### src/rtl/bus_cycle_arbiter.sv
// bus_cycle_arbiter: two-requester round-robin arbiter that runs one
// multiplexed address/data bus cycle (T1, T2, T3, optional TW, T4) per grant.
// Optional feature: define BUS_CYCLE_ARBITER_WAIT_TIMEOUT_EN to bound the
// wait states at TIMEOUT cycles; an expired cycle completes with err.
module bus_cycle_arbiter #(
    parameter int unsigned ADDR_W  = 20,
    parameter int unsigned DATA_W  = 8,
    parameter int unsigned TIMEOUT = 16
) (
    input  logic              clock,
    input  logic              resetb,
    input  logic [1:0]        req,
    input  logic [1:0]        rnw,
    input  logic [1:0]        io,
    input  logic [ADDR_W-1:0] addr0,
    input  logic [ADDR_W-1:0] addr1,
    input  logic [DATA_W-1:0] wdata0,
    input  logic [DATA_W-1:0] wdata1,
    input  logic              ready,
    input  logic [DATA_W-1:0] bus_din,
    output logic [1:0]        gnt,
    output logic [1:0]        done,
    output logic              err,
    output logic [DATA_W-1:0] rdata,
    output logic              ALE,
    output logic              rdb,
    output logic              wrb,
    output logic              IOM,
    output logic [ADDR_W-1:0] ad_out,
    output logic              ad_oe
);

    localparam logic [5:0] S_IDLE = 6'b000001;
    localparam logic [5:0] S_T1   = 6'b000010;
    localparam logic [5:0] S_T2   = 6'b000100;
    localparam logic [5:0] S_T3   = 6'b001000;
    localparam logic [5:0] S_TW   = 6'b010000;
    localparam logic [5:0] S_T4   = 6'b100000;

    // A zero limit would expire before the first wait state could be counted.
    if (TIMEOUT == 0) begin : g_timeout_check
        $error("bus_cycle_arbiter: TIMEOUT must be at least 1");
    end

    logic [5:0]        state;
    logic [5:0]        state_d;

    // Transaction latched on the IDLE->T1 edge.
    logic              sel;
    logic              last;
    logic              lat_rnw;
    logic              lat_io;
    logic [ADDR_W-1:0] lat_addr;
    logic [DATA_W-1:0] lat_wdata;

    logic              start;
    logic              pick;
    logic              cur_sel;
    logic              cur_rnw;
    logic              cur_io;
    logic [ADDR_W-1:0] cur_addr;
    logic [DATA_W-1:0] cur_wdata;

    logic              wait_expired;
    logic              capture;
    logic              busy_d;
    logic              in_strobe;
    logic              data_phase;

    logic              ale_d;
    logic              rdb_d;
    logic              wrb_d;
    logic              iom_d;
    logic              ad_oe_d;
    logic [ADDR_W-1:0] ad_out_d;
    logic [1:0]        gnt_d;
    logic [1:0]        done_d;

    // Next state, arbitration and next values of the registered bus outputs.
    always_comb begin
        state_d    = state;
        start      = 1'b0;
        // last=1 means requester 1 was served last, so requester 0 wins a tie.
        pick       = (req == 2'b10) || ((req == 2'b11) && !last);

        case (state)
            S_IDLE: begin
                if (|req) begin
                    state_d = S_T1;
                    start   = 1'b1;
                end
            end
            S_T1:    state_d = S_T2;
            S_T2:    state_d = S_T3;
            S_T3:    state_d = ready ? S_T4 : S_TW;
            S_TW: begin
                if (ready || wait_expired) begin
                    state_d = S_T4;
                end
            end
            S_T4:    state_d = S_IDLE;
            default: state_d = S_IDLE;
        endcase

        // While starting, the outputs for T1 come straight from the winner's inputs.
        cur_sel    = start ? pick : sel;
        cur_rnw    = start ? rnw[pick] : lat_rnw;
        cur_io     = start ? io[pick] : lat_io;
        cur_addr   = start ? (pick ? addr1 : addr0) : lat_addr;
        cur_wdata  = start ? (pick ? wdata1 : wdata0) : lat_wdata;

        busy_d     = (state_d != S_IDLE);
        in_strobe  = (state_d == S_T2) || (state_d == S_T3) || (state_d == S_TW);
        data_phase = in_strobe || (state_d == S_T4);

        ale_d      = (state_d == S_T1);
        rdb_d      = !(in_strobe && cur_rnw);
        wrb_d      = !(in_strobe && !cur_rnw);
        iom_d      = busy_d && cur_io;
        ad_oe_d    = (state_d == S_T1) || (data_phase && !cur_rnw);
        ad_out_d   = '0;
        if (state_d == S_T1) begin
            ad_out_d = cur_addr;
        end else if (data_phase && !cur_rnw) begin
            ad_out_d = ADDR_W'(cur_wdata);
        end
        gnt_d      = busy_d ? {cur_sel, !cur_sel} : 2'b00;
        done_d     = (state_d == S_T4) ? {cur_sel, !cur_sel} : 2'b00;

        capture    = ((state == S_T3) || (state == S_TW)) && ready && lat_rnw;
    end

    // State register.
    always_ff @(posedge clock or negedge resetb) begin
        if (!resetb) begin
            state <= S_IDLE;
        end else begin
            state <= state_d;
        end
    end

    // Latch the winning requester's transaction and update the round-robin pointer.
    always_ff @(posedge clock or negedge resetb) begin
        if (!resetb) begin
            sel       <= 1'b0;
            last      <= 1'b1;
            lat_rnw   <= 1'b0;
            lat_io    <= 1'b0;
            lat_addr  <= '0;
            lat_wdata <= '0;
        end else if (start) begin
            sel       <= pick;
            last      <= pick;
            lat_rnw   <= rnw[pick];
            lat_io    <= io[pick];
            lat_addr  <= pick ? addr1 : addr0;
            lat_wdata <= pick ? wdata1 : wdata0;
        end
    end

    // Registered bus strobes, grant and completion.
    always_ff @(posedge clock or negedge resetb) begin
        if (!resetb) begin
            ALE    <= 1'b0;
            rdb    <= 1'b1;
            wrb    <= 1'b1;
            IOM    <= 1'b0;
            ad_oe  <= 1'b0;
            ad_out <= '0;
            gnt    <= 2'b00;
            done   <= 2'b00;
        end else begin
            ALE    <= ale_d;
            rdb    <= rdb_d;
            wrb    <= wrb_d;
            IOM    <= iom_d;
            ad_oe  <= ad_oe_d;
            ad_out <= ad_out_d;
            gnt    <= gnt_d;
            done   <= done_d;
        end
    end

    // Read data captured on the edge that ends the strobe phase with ready.
    always_ff @(posedge clock or negedge resetb) begin
        if (!resetb) begin
            rdata <= '0;
        end else if (capture) begin
            rdata <= bus_din;
        end
    end

`ifdef BUS_CYCLE_ARBITER_WAIT_TIMEOUT_EN
    localparam int unsigned CNT_W = (TIMEOUT > 1) ? $clog2(TIMEOUT) : 1;

    logic [CNT_W-1:0] wait_cnt;

    assign wait_expired = (state == S_TW) && (wait_cnt == CNT_W'(TIMEOUT - 1));

    // Count wait states; cleared outside TW, on ready and on expiry.
    always_ff @(posedge clock or negedge resetb) begin
        if (!resetb) begin
            wait_cnt <= '0;
        end else if ((state == S_TW) && !ready && !wait_expired) begin
            wait_cnt <= wait_cnt + CNT_W'(1);
        end else begin
            wait_cnt <= '0;
        end
    end

    // Timeout flag raised together with done when the wait limit forces T4.
    always_ff @(posedge clock or negedge resetb) begin
        if (!resetb) begin
            err <= 1'b0;
        end else begin
            err <= wait_expired && !ready;
        end
    end
`else
    assign wait_expired = 1'b0;
    assign err          = 1'b0;
`endif

endmodule

### config.mk
export PLATFORM = ihp-sg13g2
export DESIGN_NAME = bus_cycle_arbiter
export DESIGN_NICKNAME = d
export VERILOG_FILES = /design/src/rtl/bus_cycle_arbiter.sv
export SDC_FILE = /design/constraint.sdc
export NUM_CORES = 1
export LEC_CHECK = 0
export ABC_AREA = 1
export BUFFER_PORTS_ARGS = -buffer_cell sg13g2_buf_2
export CAP_MARGIN = 40
export CORE_MARGIN = 22
export CORE_UTILIZATION = 43
export DETAILED_ROUTE_END_ITERATION = 8
export PLACE_DENSITY = 0.73
export SETUP_SLACK_MARGIN = 0.2
export SYNTH_ARGS = -nofsm -noshare
export SYNTH_HDL_FRONTEND = slang
export SYNTH_SLANG_ARGS = --single-unit
### constraint.sdc
create_clock -name clock -period 1 [get_ports clock]
set_input_delay 0.3 -clock clock [delete_from_list [all_inputs] [get_ports clock]]
set_output_delay 0.3 -clock clock [all_outputs]
set_load 0.02 [all_outputs]
### ihp-sg13g2_excerpts/config.mk
# From ihp-sg13g2/config.mk (excerpt)
# A value set with ?= is a default, which the design's own settings replace.
export DONT_USE_CELLS += \
sg13g2_lgcp_1 \
sg13g2_sighold \
sg13g2_slgcp_1 \
sg13g2_dfrbp_2
export IO_PLACER_V ?= Metal2
export IO_PLACER_H ?= Metal3
export CORE_MARGIN ?= 17.5
export PLACE_DENSITY ?= 0.65
export MIN_ROUTING_LAYER    ?= Metal2
export MAX_ROUTING_LAYER    ?= Metal5
### ihp-sg13g2_excerpts/tech.lef
# From ihp-sg13g2/lef/sg13g2_tech.lef (excerpt)
LAYER Metal2
  TYPE ROUTING ;
  DIRECTION VERTICAL ;
  PITCH 0.48 ;
  WIDTH 0.20 ;
END Metal2
LAYER Metal3
  TYPE ROUTING ;
  DIRECTION HORIZONTAL ;
  PITCH 0.42 ;
  WIDTH 0.20 ;
END Metal3
LAYER Metal4
  TYPE ROUTING ;
  DIRECTION VERTICAL ;
  PITCH 0.48 ;
  WIDTH 0.20 ;
END Metal4
LAYER Metal5
  TYPE ROUTING ;
  DIRECTION HORIZONTAL ;
  PITCH 0.42 ;
  WIDTH 0.20 ;
END Metal5
# From ihp-sg13g2/lef/sg13g2_stdcell.lef (excerpt)
SITE CoreSite
  CLASS CORE ;
  SIZE 0.48 BY 3.78 ;
END CoreSite
### ihp-sg13g2_excerpts/setRC.tcl
# From ihp-sg13g2/setRC.tcl (excerpt)
# Resistance in kohm and capacitance in pF, per um of wire. Final timing uses extracted values instead.
set_layer_rc -layer Metal2 -resistance 2.53519E-03 -capacitance 1.69121E-04
set_layer_rc -layer Metal3 -resistance 1.54329E-03 -capacitance 1.82832E-04
set_layer_rc -layer Metal4 -resistance 6.31424E-04 -capacitance 1.66454E-04
set_layer_rc -layer Metal5 -resistance 6.84051E-04 -capacitance 8.57431E-05
set_wire_rc -signal -resistance 2.07259E-03 -capacitance 1.73072E-04
set_wire_rc -clock -resistance 2.48603E-03 -capacitance 1.44812E-04
### ihp-sg13g2_excerpts/cells.lib
/* An excerpt, not the whole library; the values are those that the flow read. Cells: for some kinds
   of gate, the type with the most instances after synthesis of run 1. It also covers part of the
   worst setup path after layout of run 1. Some of that path's arcs have their delay table, with
   only the index points near the path's slews and loads. Everything else is left out. */
/* ihp-sg13g2/lib/sg13g2_stdcell_typ_1p20V_25C.lib */
library (sg13g2_stdcell_typ_1p20V_25C) {
  delay_model : table_lookup;
  capacitive_load_unit (1,pf);
  leakage_power_unit : "1pW";
  time_unit : "1ns";
  voltage_unit : "1V";
  nom_temperature : 25;
  nom_voltage : 1.2;
  operating_conditions (sg13g2_stdcell_typ_1p20V_25C) {
    process : 1;
    temperature : 25;
    voltage : 1.2;
  }
  lu_table_template (TIMING_DELAY_7x7ds1) {
    variable_1 : input_net_transition;
    variable_2 : total_output_net_capacitance;
  }
  cell (sg13g2_buf_8) {
    area : 23.5872;
    pin (X) {
      direction : "output";
      function : "A";
      max_capacitance : 2.4;
      timing () {
        related_pin : "A";
        timing_sense : positive_unate;
        timing_type : combinational;
        cell_rise (TIMING_DELAY_7x7ds1) {
          index_1 ("0.0186, 0.0966");
          index_2 ("0.001, 0.1872");
          values ( \
            "0.0558704, 0.128711", \
            "0.0936785, 0.167695" \
          );
        }
      }
    }
    pin (A) {
      direction : "input";
      capacitance : 0.00856578;
    }
  }
  cell (sg13g2_dfrbpq_1) {
    area : 48.9888;
    cell_leakage_power : 510.516;
    pin (Q) {
      direction : "output";
      function : "IQ";
      max_capacitance : 0.3;
    }
    pin (CLK) {
      direction : "input";
      capacitance : 0.00276968;
    }
    pin (D) {
      direction : "input";
      capacitance : 0.00141962;
    }
    pin (RESET_B) {
      direction : "input";
      capacitance : 0.00508666;
    }
    ff (IQ,IQN) {
      clear : "RESET_B'";
      clocked_on : "CLK";
      next_state : "D";
    }
  }
  cell (sg13g2_dfrbpq_2) {
    area : 50.8032;
    pin (Q) {
      direction : "output";
      function : "IQ";
      max_capacitance : 0.6;
      timing () {
        related_pin : "CLK";
        timing_sense : non_unate;
        timing_type : rising_edge;
        cell_fall (TIMING_DELAY_7x7ds1) {
          index_1 ("0.0186, 0.0966, 0.174");
          index_2 ("0.001, 0.0468");
          values ( \
            "0.166796, 0.229169", \
            "0.204373, 0.266674", \
            "0.229688, 0.291984" \
          );
        }
      }
    }
    pin (CLK) {
      direction : "input";
      capacitance : 0.00277906;
    }
    pin (D) {
      direction : "input";
      capacitance : 0.00142328;
    }
    pin (RESET_B) {
      direction : "input";
      capacitance : 0.00513072;
    }
    ff (IQ,IQN) {
      clear : "RESET_B'";
      clocked_on : "CLK";
      next_state : "D";
    }
  }
  cell (sg13g2_inv_1) {
    area : 5.4432;
    cell_leakage_power : 63.0032;
    pin (Y) {
      direction : "output";
      function : "!(A)";
      max_capacitance : 0.3;
    }
    pin (A) {
      direction : "input";
      capacitance : 0.00286745;
    }
  }
  cell (sg13g2_nand2_1) {
    area : 7.2576;
    cell_leakage_power : 81.2456;
    pin (Y) {
      direction : "output";
      function : "!(A*B)";
      max_capacitance : 0.3;
      timing () {
        related_pin : "A";
        timing_sense : negative_unate;
        timing_type : combinational;
        cell_rise (TIMING_DELAY_7x7ds1) {
          index_1 ("0.0186, 0.0966");
          index_2 ("0.001, 0.0234, 0.039");
          values ( \
            "0.022718, 0.0868603, 0.130096", \
            "0.0437056, 0.129513, 0.174291" \
          );
        }
      }
    }
    pin (A) {
      direction : "input";
      capacitance : 0.00288593;
    }
    pin (B) {
      direction : "input";
      capacitance : 0.00297812;
    }
  }
  cell (sg13g2_nand2_2) {
    area : 10.8864;
    pin (Y) {
      direction : "output";
      function : "!(A*B)";
      max_capacitance : 0.6;
      timing () {
        related_pin : "A";
        timing_sense : negative_unate;
        timing_type : combinational;
        cell_rise (TIMING_DELAY_7x7ds1) {
          index_1 ("0.0186, 0.0966, 0.174");
          index_2 ("0.001, 0.0468, 0.078");
          values ( \
            "0.0204448, 0.0866931, 0.130066", \
            "0.0389719, 0.129352, 0.17423", \
            "0.0479238, 0.162963, 0.213153" \
          );
        }
      }
    }
    pin (A) {
      direction : "input";
      capacitance : 0.00559162;
    }
    pin (B) {
      direction : "input";
      capacitance : 0.00571313;
    }
  }
  cell (sg13g2_nand3_1) {
    area : 9.072;
    pin (Y) {
      direction : "output";
      function : "!(A*B*C)";
      max_capacitance : 0.3;
      timing () {
        related_pin : "A";
        timing_sense : negative_unate;
        timing_type : combinational;
        cell_fall (TIMING_DELAY_7x7ds1) {
          index_1 ("0.0186, 0.0966");
          index_2 ("0.001, 0.0234");
          values ( \
            "0.0439296, 0.180243", \
            "0.0694206, 0.217081" \
          );
        }
      }
    }
    pin (A) {
      direction : "input";
      capacitance : 0.00287977;
    }
    pin (B) {
      direction : "input";
      capacitance : 0.00300949;
    }
    pin (C) {
      direction : "input";
      capacitance : 0.00297917;
    }
  }
  cell (sg13g2_nor2_2) {
    area : 10.8864;
    pin (Y) {
      direction : "output";
      function : "!(A+B)";
      max_capacitance : 0.3;
      timing () {
        related_pin : "A";
        timing_sense : negative_unate;
        timing_type : combinational;
        cell_rise (TIMING_DELAY_7x7ds1) {
          index_1 ("0.0186, 0.0966, 0.174, 0.3294");
          index_2 ("0.001, 0.0234, 0.039, 0.0648");
          values ( \
            "0.0393946, 0.106203, 0.15156, 0.226241", \
            "0.0627281, 0.136898, 0.183051, 0.258155", \
            "0.0745904, 0.16073, 0.209575, 0.286174", \
            "0.0886413, 0.198483, 0.254663, 0.338018" \
          );
        }
      }
    }
    pin (A) {
      direction : "input";
      capacitance : 0.00580332;
    }
    pin (B) {
      direction : "input";
      capacitance : 0.00560432;
    }
  }
  cell (sg13g2_o21ai_1) {
    area : 9.072;
    cell_leakage_power : 126.64;
    pin (Y) {
      direction : "output";
      function : "!((A1+A2)*B1)";
      max_capacitance : 0.3;
    }
    pin (A1) {
      direction : "input";
      capacitance : 0.00337155;
    }
    pin (A2) {
      direction : "input";
      capacitance : 0.0033406;
    }
    pin (B1) {
      direction : "input";
      capacitance : 0.00320963;
    }
  }
}
# Yosys cells after proc, flatten, opt, wreduce, memory -nomap -nowiden
# Cells that the tools add are included.
# Widths: inputs -> output; s select.
# word_totals
reg_bits	75
inputBits	73
output_inout_bits	38
elab_cells	70
# classes
order_cmp	1
n_eq_ne	13
n_mux	21
reduce_logical	19
# op_table
operator	n
$mux 20	3
$pmux 6 s5	1
$mux 8	3
$mux 6	3
$eq 6x2->1 const B	2
$eq 6x3->1 const B	2
$eq 6x4->1 const B	2
$eq 6x5->1 const B	2
$mux 1	9
$logic_and 1x1->1	7
$eq 6x1->1 const B	1
$eq 6x6->1 const B	1
$logic_or 1x1->1	6
$ne 6x1->1 const B	1
$logic_not 1->1	5
$eq 2x2->1 const B	2
$mux 2	2
$lt 1x2->1 const B	1
$reduce_or 2->1	1

# Logic depth before layout (Yosys ltp)
# Gate-level depths: netlist of run 1.
# logic_depth
word_depth	10
ltp_mapped	10
depth_no_buf	9

# Worst setup path after synthesis of run 1
# No wires, ideal clock.
# synth_path
path_type	input to register
from	input req[1]
to	register ad_out[0]
setup_time_ns	0.120
arrival_time_ns	0.879
t_required_ns	0.880
setup_slack_ns	0.001
path_stages	7
n_path_buf	2
path_cell_list	buf_2 -> inv_1 -> a21oi_1 -> buf_1 -> nor2b_1 -> o21ai_1 -> nand2_1
# synth_via
elab_chain_cells	10
elab_cells_between_ends	28
cone_classes	eq/ne: 7; mux: 13; reduce/logical: 8
# synth_rtl
item	line_no	source
from (decl)	12	input logic [1:0] req,
$reduce_or 2->1 / $eq 2x2->1 (equally long branches)	88, 84	
$mux 6 / $logic_and 1x1->1 (equally long branches)	88, 84	
$pmux 6 s5 / $logic_or 1x1->1 (equally long branches)	86, 84	
$eq 6x3->1, or another cell as far along	113	in_strobe = (state_d == S_T2) || (state_d == S_T3) || (state_d == S_TW);
$logic_or 1x1->1 / $mux 1 (equally long branches) (2 in series)	113, 107	
$logic_or 1x1->1 / $logic_not 1->1 (equally long branches)	114, 124	
$logic_and 1x1->1	124	end else if (data_phase && !cur_rnw) begin
$mux 8	124	
$mux 20 *	122	if (state_d == S_T1) begin
via ad_out_d[0]	75	logic [ADDR_W-1:0] ad_out_d;
to (signal assigned)	178	ad_out <= ad_out_d;
to (decl)	29	output logic [ADDR_W-1:0] ad_out,
# The timed path passes the listed nets; every way through them passes the cells marked *. The select of a mux whose other input is x is not followed.
# A chain may end at the register's enable or synchronous reset.

# Cells and area after synthesis of run 1, for the excerpt's cell types
# synth_cells_by_type
lib_cell	n	area_um2
nand2_1	83	602.4
dfrbpq_1	54	2645.4
inv_1	21	114.3
nand3_1	19	172.4
o21ai_1	19	172.4
nand2_2	8	87.1
nor2_2	6	65.3
buf_8	2	47.2
types not in the excerpt (14)	69	613.3
all cells	281	4519.7

# Cell delays on the worst setup path of the routed design of run 1
# With extracted wires. A load is pins plus wire; the timer also models wire resistance, so a delay can differ from the table's value at that load.
# layout_path_start
path_type	register to register
launch_clock_arrival_ns	0.2300
# layout_arcs
lib_cell	arc	edge_in_out	input_wire_delay_ns	in_slew_ns	output_load_pF	cell_delay_ns	out_arrival_ns
dfrbpq_2	CLK to Q	rise to fall	0.0000	0.0471	0.0201	0.2065	0.4365
nor2_2	A to Y	fall to rise	0.0002	0.0435	0.0080	0.0684	0.5050
nand3_1	C to Y	rise to fall	0.0000	0.0552	0.0141	0.1498	0.6549
nor2_2	A to Y	fall to rise	0.0002	0.1390	0.0305	0.1713	0.8264
nand2_2	B to Y	rise to fall	0.0004	0.1460	0.0059	0.0793	0.9062
nand2_2	A to Y	fall to rise	0.0000	0.0434	0.0229	0.0616	0.9678
buf_8	A to X	rise to rise	0.0002	0.0611	0.0400	0.0917	1.0597
nand3_1	A to Y	rise to fall	0.0006	0.0338	0.0043	0.0695	1.1297
nand2_1	A to Y	fall to rise	0.0000	0.0631	0.0032	0.0424	1.1721
# layout_path_end
arrival_time_ns	1.1721
t_required_ns	1.1246
setup_slack_ns	-0.0476

==> results of run 1 <==
==> how the worst min path moves through the flow <==
| stage | from | depth (start not counted) | slack [ns] | endpoint |
|---|---|---|---|---|
| final | ready | 2 | 0.21 | state[4] |
| after global routing | ready | 2 | 0.18 | state[4] |
| after CTS | ready | 2 | 0.20 | state[4] |
| after detailed placement | rdata[1] | 2 | 0.28 | rdata[1] |
| after global placement | rdata[4] | 2 | 0.28 | rdata[4] |
| after floorplan | lat_rnw | 1 | 0.27 | ad_oe |
==> critical path, stage by stage, from the launching register on <==
cell	delay [ns]
sg13g2_dfrbpq_2	0.21
sg13g2_nor2_2	0.07
sg13g2_nand3_1	0.15
sg13g2_nor2_2	0.17
sg13g2_nand2_2	0.08
sg13g2_nand2_2	0.06
sg13g2_buf_8	0.09
sg13g2_nand3_1	0.07
sg13g2_nand2_1	0.04
==> routing by layer <==
layer	wire, µm	vias up	GRT usage (%)	share of wire (%)
Metal2	6370	995	19.3	59
Metal5	0	-	0	0
Metal1	-	1258	-	-
Metal4	132	0	0	1.2
Metal3	4350	30	10.1	40
==> flip-flops by register name, summed over array words and instances (netlist names), 2 cells and up <==
| name | flops |
|---|---|
| done | 2 |
| rdata | 8 |
| ad_out | 20 |
| lat_wdata | 8 |
| gnt | 2 |
| state | 5 |
==> cells in the mapped netlist <==
cell type	n
sg13g2_a21oi_1	15
sg13g2_a21oi_2	1
sg13g2_buf_1	4
sg13g2_buf_2	4
sg13g2_buf_4	2
sg13g2_buf_8	2
sg13g2_dfrbpq_1	54
sg13g2_inv_1	21
sg13g2_inv_2	4
sg13g2_nand2_1	83
sg13g2_nand2_2	8
sg13g2_nand2b_1	1
sg13g2_nand2b_2	1
sg13g2_nand3_1	19
sg13g2_nor2_1	14
sg13g2_nor2_2	6
sg13g2_nor2b_1	18
sg13g2_nor2b_2	2
sg13g2_nor3_1	1
sg13g2_o21ai_1	19
sg13g2_or2_1	1
sg13g2_tielo	1
==> logic make-up after synthesis <==
kind of cell / count (synthesis)
other cells: 1
compound gates: 35
buf+inv: 37
simple gates: 154
flops: 54
==> final cells by class <==
class | count | area share [%]
clock inverter | 2 | 0.157
sequential | 54 | 38.9
inverter | 25 | 2.20
tie | 1 | 0.105
clock buffer | 14 | 2.41
multi-input combinational | 189 | 24.1
timing repair buffer | 167 | 32.1
==> power groups by stage <==
stage / Clock, mW / Combinational, mW / Sequential, mW
floorplan: 0 / 1.06 / 4.44
global placement: 0 / 2.37 / 4.18
detailed placement: 0 / 2.41 / 4.20
CTS: 0.885 / 3.29 / 4.29
global route: 0.951 / 3.62 / 4.36
finish: 0.855 / 3.35 / 4.32
==> what timing repair did <==
item                       in CTS  in global routing
resized for setup              80                 18
setup buffers                  12                  2
pin swaps                      10                  7
setup endpoints to repair      87                 88
==> impl_metrics.json, run 1 <==
{
  "leading_cell_type_in_the_layout_fill_and_taps_excluded": "sg13g2_buf_2",
  "insertion_delay_ns": 0.24,
  "globalRouteOverflowTotal": 0,
  "insertedDiodeCount": 0,
  "setup.worst_path.class": "flop to flop",
  "timing.final.crit_share_pct": 105,
  "chipHeight_um": 147,
  "taps": 0,
  "worst_pin_slew_ns": 0.235,
  "first_iter_violations": 82,
  "endpoint_of_the_most_critical_setup_path": "ad_out[7]",
  "worst_ep_arrival_time_ns": 1.17,
  "layout_setup_ws_ns": -0.0476,
  "placed_area_mm2": 0.00590,
  "routed_via_density": 5.05,
  "cellPowerDensity_mw_per_mm2": 1230,
  "worstReg2RegStart": "ALE",
  "final_net_count": 520,
  "pint_mw": 6.31,
  "min-delay-path-class": "input port to flop",
  "synthTopCellsByArea": "sg13g2_dfrbpq_1 (59%), sg13g2_nand2_1 (13%), sg13g2_nand3_1 (3.8%), sg13g2_o21ai_1 (3.8%), sg13g2_nor2b_1 (3.6%)",
  "drv.max_cap_violation_count": 0,
  "worstPathRequired_ns": 1.12,
  "initial_antenna_violation_count": 0,
  "placement.setup.worst_slack_ns": -0.101,
  "design.die.area_mm2": 0.0215,
  "chipWidth_um": 147,
  "mappedNetlistArea_mm2": 0.00452,
  "setup_viol": 9,
  "ant_nets": 0,
  "fin_util_pct": 68.9,
  "cts-buffers-inserted": 9,
  "post_synthesis_compound_gate_area_fraction_pct": 7.15,
  "tritoncts": "done",
  "post-route-cell-area_mm2": 0.00693,
  "final-instance-count-excl-fill": 452,
  "rsz0062_at_grt": "yes",
  "final_hold_viol_count": 0,
  "cts.reportedPaths.clkPinSlew_ns": 0.05,
  "grt_first_pass_wirelength_um": 16600,
  "postSynthAreaPerCell_um2": 16.1,
  "reg2reg_depth": 8,
  "shortest_clock_period_the_worst_path_allows_after_layout_ns": 1.05,
  "ys_seq_area_share_pct": 58.5,
  "clock_sink_count": 54,
  "maxSlewViolCount": 0,
  "synth-seq-cells": 54,
  "worst_hold_check_slack_ns": 0.205,
  "share_clk_of_total_power_pct": 10.0,
  "combPwrFrac_pct": 39.3,
  "synth_largest_type_area_fraction_pct": 58.5,
  "worst-r2r-setup-slack_ns": -0.05,
  "dpl.hpwl_um": 8740,
  "design.core.area_mm2": 0.0100,
  "post-route-drc-count": 0,
  "post-layout-total-power_mw": 8.53,
  "multi_input_comb_area_mm2": 0.00167,
  "net_count_after_synthesis": 354,
  "buffer_ports.inserted": 109,
  "start_util_pct": 45.0,
  "violations": "setup timing",
  "total_leakage_power_nw": 257,
  "largest_net_degree_at_the_start_of_global_routing": 9,
  "start_kind": "flop",
  "synthMuxAreaShare_pct": 0,
  "cts_buffer_depth": 2,
  "post-place-cells": 422,
  "via_total_after_detailed_routing": 2283,
  "rows": 26,
  "setup-tns-final_ns": -0.327,
  "critical_path.max_fanout": 6,
  "timing.rr.end": "ad_out[7]",
  "layout_skew_ns": 0.00828,
  "gate_count_post_synth": 281,
  "cts-root-buf": "sg13g2_buf_4",
  "drtPass1Iterations": 4,
  "routability_congestion": 0.568,
  "critPathCaptureType": "flop",
  "layout.cells.most_common_list": "sg13g2_buf_2 (82), sg13g2_nand2_1 (62), sg13g2_buf_8 (49)",
  "htreeDepth": 3,
  "max_freq_mhz": 955,
  "fanout_violations": 0,
  "post_cts_hold_buffer_count": 0,
  "power.switching_fraction_pct": 26.0,
  "post_route_cells_drive_above_1_share_pct": 48.9,
  "grt.total_usage_pct": 7.06,
  "vdd.ir_drop.worst_uv": 10300,
  "finalWirelength_um": 10900,
  "status": "finished with violations",
  "routedWlPerCell_um": 24.0,
  "synth_area_leader_cell": "sg13g2_dfrbpq_1",
  "flow.area_growth_from_synthesis_pct": 53.3,
  "io_pins": 111,
  "synth_comb_area_leader": "simple AND/OR/NAND/NOR gates",
  "yosysWarnings": 1,
  "synth.lib_cells_used.distinct": 22,
  "max-slew-margin-rel_pct": 90.6,
  "synth_xor_area_share_pct": 0,
  "net-switching-power_mw": 2.21,
  "fillers": 507,
  "synth_simple_gate_area_share_pct": 27.9,
  "seq_area_mm2": 0.00270,
  "p_seq_share_pct": 50.7,
  "first_global_vias": 2385,
  "critical_path.startpoint": "ALE"
}
Power figures use the tool's default switching activity.
==> inputs of run 2 (changes only) <==
--- a/config.mk
+++ b/config.mk
@@ -8,8 +8,10 @@
 export ABC_AREA = 1
 export BUFFER_PORTS_ARGS = -buffer_cell sg13g2_buf_2
 export CAP_MARGIN = 40
+export CELL_PAD_IN_SITES_DETAIL_PLACEMENT = 0
+export CELL_PAD_IN_SITES_GLOBAL_PLACEMENT = 1
 export CORE_MARGIN = 22
-export CORE_UTILIZATION = 43
+export CORE_UTILIZATION = 33
 export DETAILED_ROUTE_END_ITERATION = 8
 export PLACE_DENSITY = 0.73
 export SETUP_SLACK_MARGIN = 0.2
==> run 2 against run 1 <==
Against the previous run: the flow still finishes with violations (setup timing); fmax down 1.7%; combinational power up 22%; non-clock buffer count up 12; power up 8.6%; sequential power about the same; hold slack better by 0.010 ns; clock power about the same; via count down 2.2%; sequential share of layout area down 2.2 points; first-iteration DRC count down 21%; final cell count up 2.7%; core utilization down 13 points.
==> impl_metrics.json, run 2 (synthesized netlist as in run 1, its figures left out) <==
{
  "fanout_violations": 0,
  "routability_congestion": 0.568,
  "ant_nets": 0,
  "worstPathRequired_ns": 1.11,
  "routed_via_density": 4.81,
  "routedWlPerCell_um": 23.4,
  "cts-buffers-inserted": 9,
  "rows": 30,
  "design.core.area_mm2": 0.0132,
  "start_kind": "flop",
  "via_total_after_detailed_routing": 2233,
  "post-place-cells": 426,
  "timing.rr.end": "ad_out[6]",
  "grt.total_usage_pct": 5.79,
  "status": "finished with violations",
  "insertedDiodeCount": 0,
  "globalRouteOverflowTotal": 0,
  "flow.area_growth_from_synthesis_pct": 62.5,
  "layout_setup_ws_ns": -0.0652,
  "endpoint_of_the_most_critical_setup_path": "ad_out[6]",
  "cts_buffer_depth": 2,
  "final-instance-count-excl-fill": 464,
  "violations": "setup timing",
  "layout.cells.most_common_list": "sg13g2_buf_2 (82), sg13g2_nand2_1 (61), sg13g2_buf_8 (57)",
  "critPathCaptureType": "flop",
  "min-delay-path-class": "input port to flop",
  "amount_of_wire_on_metal3_after_detailed_routing_um": 4570,
  "io_pins": 111,
  "final_net_count": 532,
  "total_leakage_power_nw": 433,
  "post-route-cell-area_mm2": 0.00734,
  "dpl.hpwl_um": 8830,
  "taps": 0,
  "post-route-drc-count": 0,
  "post_cts_hold_buffer_count": 0,
  "tritoncts": "done",
  "largest_register_ff_count": 20,
  "biggestRegsByFlops": "ad_out x20, lat_wdata x8, rdata x8",
  "grt_first_pass_wirelength_um": 16600,
  "setup-tns-final_ns": -0.916,
  "final_hold_viol_count": 0,
  "setup_viol": 32,
  "layout_skew_ns": 0.00861,
  "reg2reg_depth": 9,
  "largest_register": "ad_out",
  "start_util_pct": 34.2,
  "post_route_cells_drive_above_1_share_pct": 53.4,
  "first_iter_violations": 65,
  "cellPowerDensity_mw_per_mm2": 1260,
  "maxSlewViolCount": 0,
  "drtPass1Iterations": 4,
  "insertion_delay_ns": 0.23,
  "chipWidth_um": 161,
  "htreeDepth": 3,
  "critical_path.max_fanout": 5,
  "chipHeight_um": 161,
  "clock_sink_count": 54,
  "routed_metal4_length_um": 66,
  "timing.final.crit_share_pct": 107,
  "buffer_ports.inserted": 109,
  "worst-r2r-setup-slack_ns": -0.07,
  "finalWirelength_um": 10900,
  "largest_net_degree_at_the_start_of_global_routing": 9,
  "vdd.ir_drop.worst_uv": 15500,
  "cts.reportedPaths.clkPinSlew_ns": 0.05,
  "worstReg2RegStart": "ALE",
  "max-slew-margin-rel_pct": 91.6,
  "leading_cell_type_in_the_layout_fill_and_taps_excluded": "sg13g2_buf_2",
  "shortest_clock_period_the_worst_path_allows_after_layout_ns": 1.07,
  "placed_area_mm2": 0.00600,
  "initial_antenna_violation_count": 0,
  "setup.worst_path.class": "flop to flop",
  "worst_ep_arrival_time_ns": 1.18,
  "first_global_vias": 2451,
  "max_freq_mhz": 939,
  "rsz0062_at_grt": "yes",
  "design.die.area_mm2": 0.0259,
  "critical_path.startpoint": "ALE",
  "worst_hold_check_slack_ns": 0.215,
  "drv.max_cap_violation_count": 0,
  "highest_signal_layer": "Metal4",
  "cts-root-buf": "sg13g2_buf_4",
  "worst_pin_slew_ns": 0.209,
  "route.layer.metal2.wl_um": 6220
}
[run 2: cell count changes in the layout (fill, tap and decap cells not counted), sizes merged]
cell and delta:
buf +12
[run 2: worst min-delay path by stage]
stage,from,end,cells after the start
after global placement,rdata[6],rdata[6],2
after detailed placement,rdata[1],rdata[1],2
after global routing,ready,state[4],2
after floorplan,lat_rnw,ad_oe,1
after CTS,ready,state[4],2
final,ready,state[4],2
[run 2: cell type report]
type                       instances  area (µm²)
fill                             757        5880
sequential                        54        2690
timing repair buffer             179        2550
multi-input combinational        189        1760
clock buffer                      14         167
inverter                          25         152
clock inverter                     2        10.9
tie                                1        7.26
[run 2: routing by layer]
layer | vias to the layer above | GRT usage, %
Metal5 | - | 0
Metal4 | 0 | 0
Metal3 | 14 | 8.78
Metal2 | 941 | 15.1
Metal1 | 1278 | -
[run 2: report_power, final]
part	internal, mW	switching (mW)	total, mW
clock network	0.394	0.458	0.853
logic	2.44	1.64	4.08
registers	4.05	0.279	4.33
total	6.88	2.38	9.26
[run 2: per-stage QoR]
step	utilization, %	setup slack (ns)	total power [mW]
final	55.5	-0.0652	9.26
after global routing	55.5	-0.138	9.71
after global placement	45.4	-0.131	6.73
after detailed placement	45.4	-0.151	6.75
after floorplan	-	0.0484	5.50
after CTS	53.7	-0.0445	8.87
[run 2: critical path: stages, from the launching register on]
cell and delay, ns:
sg13g2_dfrbpq_2 0.21, sg13g2_nor2_2 0.06, sg13g2_nand3_1 0.14, sg13g2_nor2_2 0.09, sg13g2_buf_2 0.11, sg13g2_nand2_2 0.06
sg13g2_nand2_2 0.06, sg13g2_buf_8 0.09, sg13g2_nand3_1 0.08, sg13g2_nand2_1 0.05
[run 2: what timing repair did]
| action | CTS | global route |
|---|---|---|
| endpoints found under the setup margin | 88 | 88 |
| pin swaps | 16 | 4 |
| resized for setup | 100 | 27 |
| setup buffers | 15 | 7 |
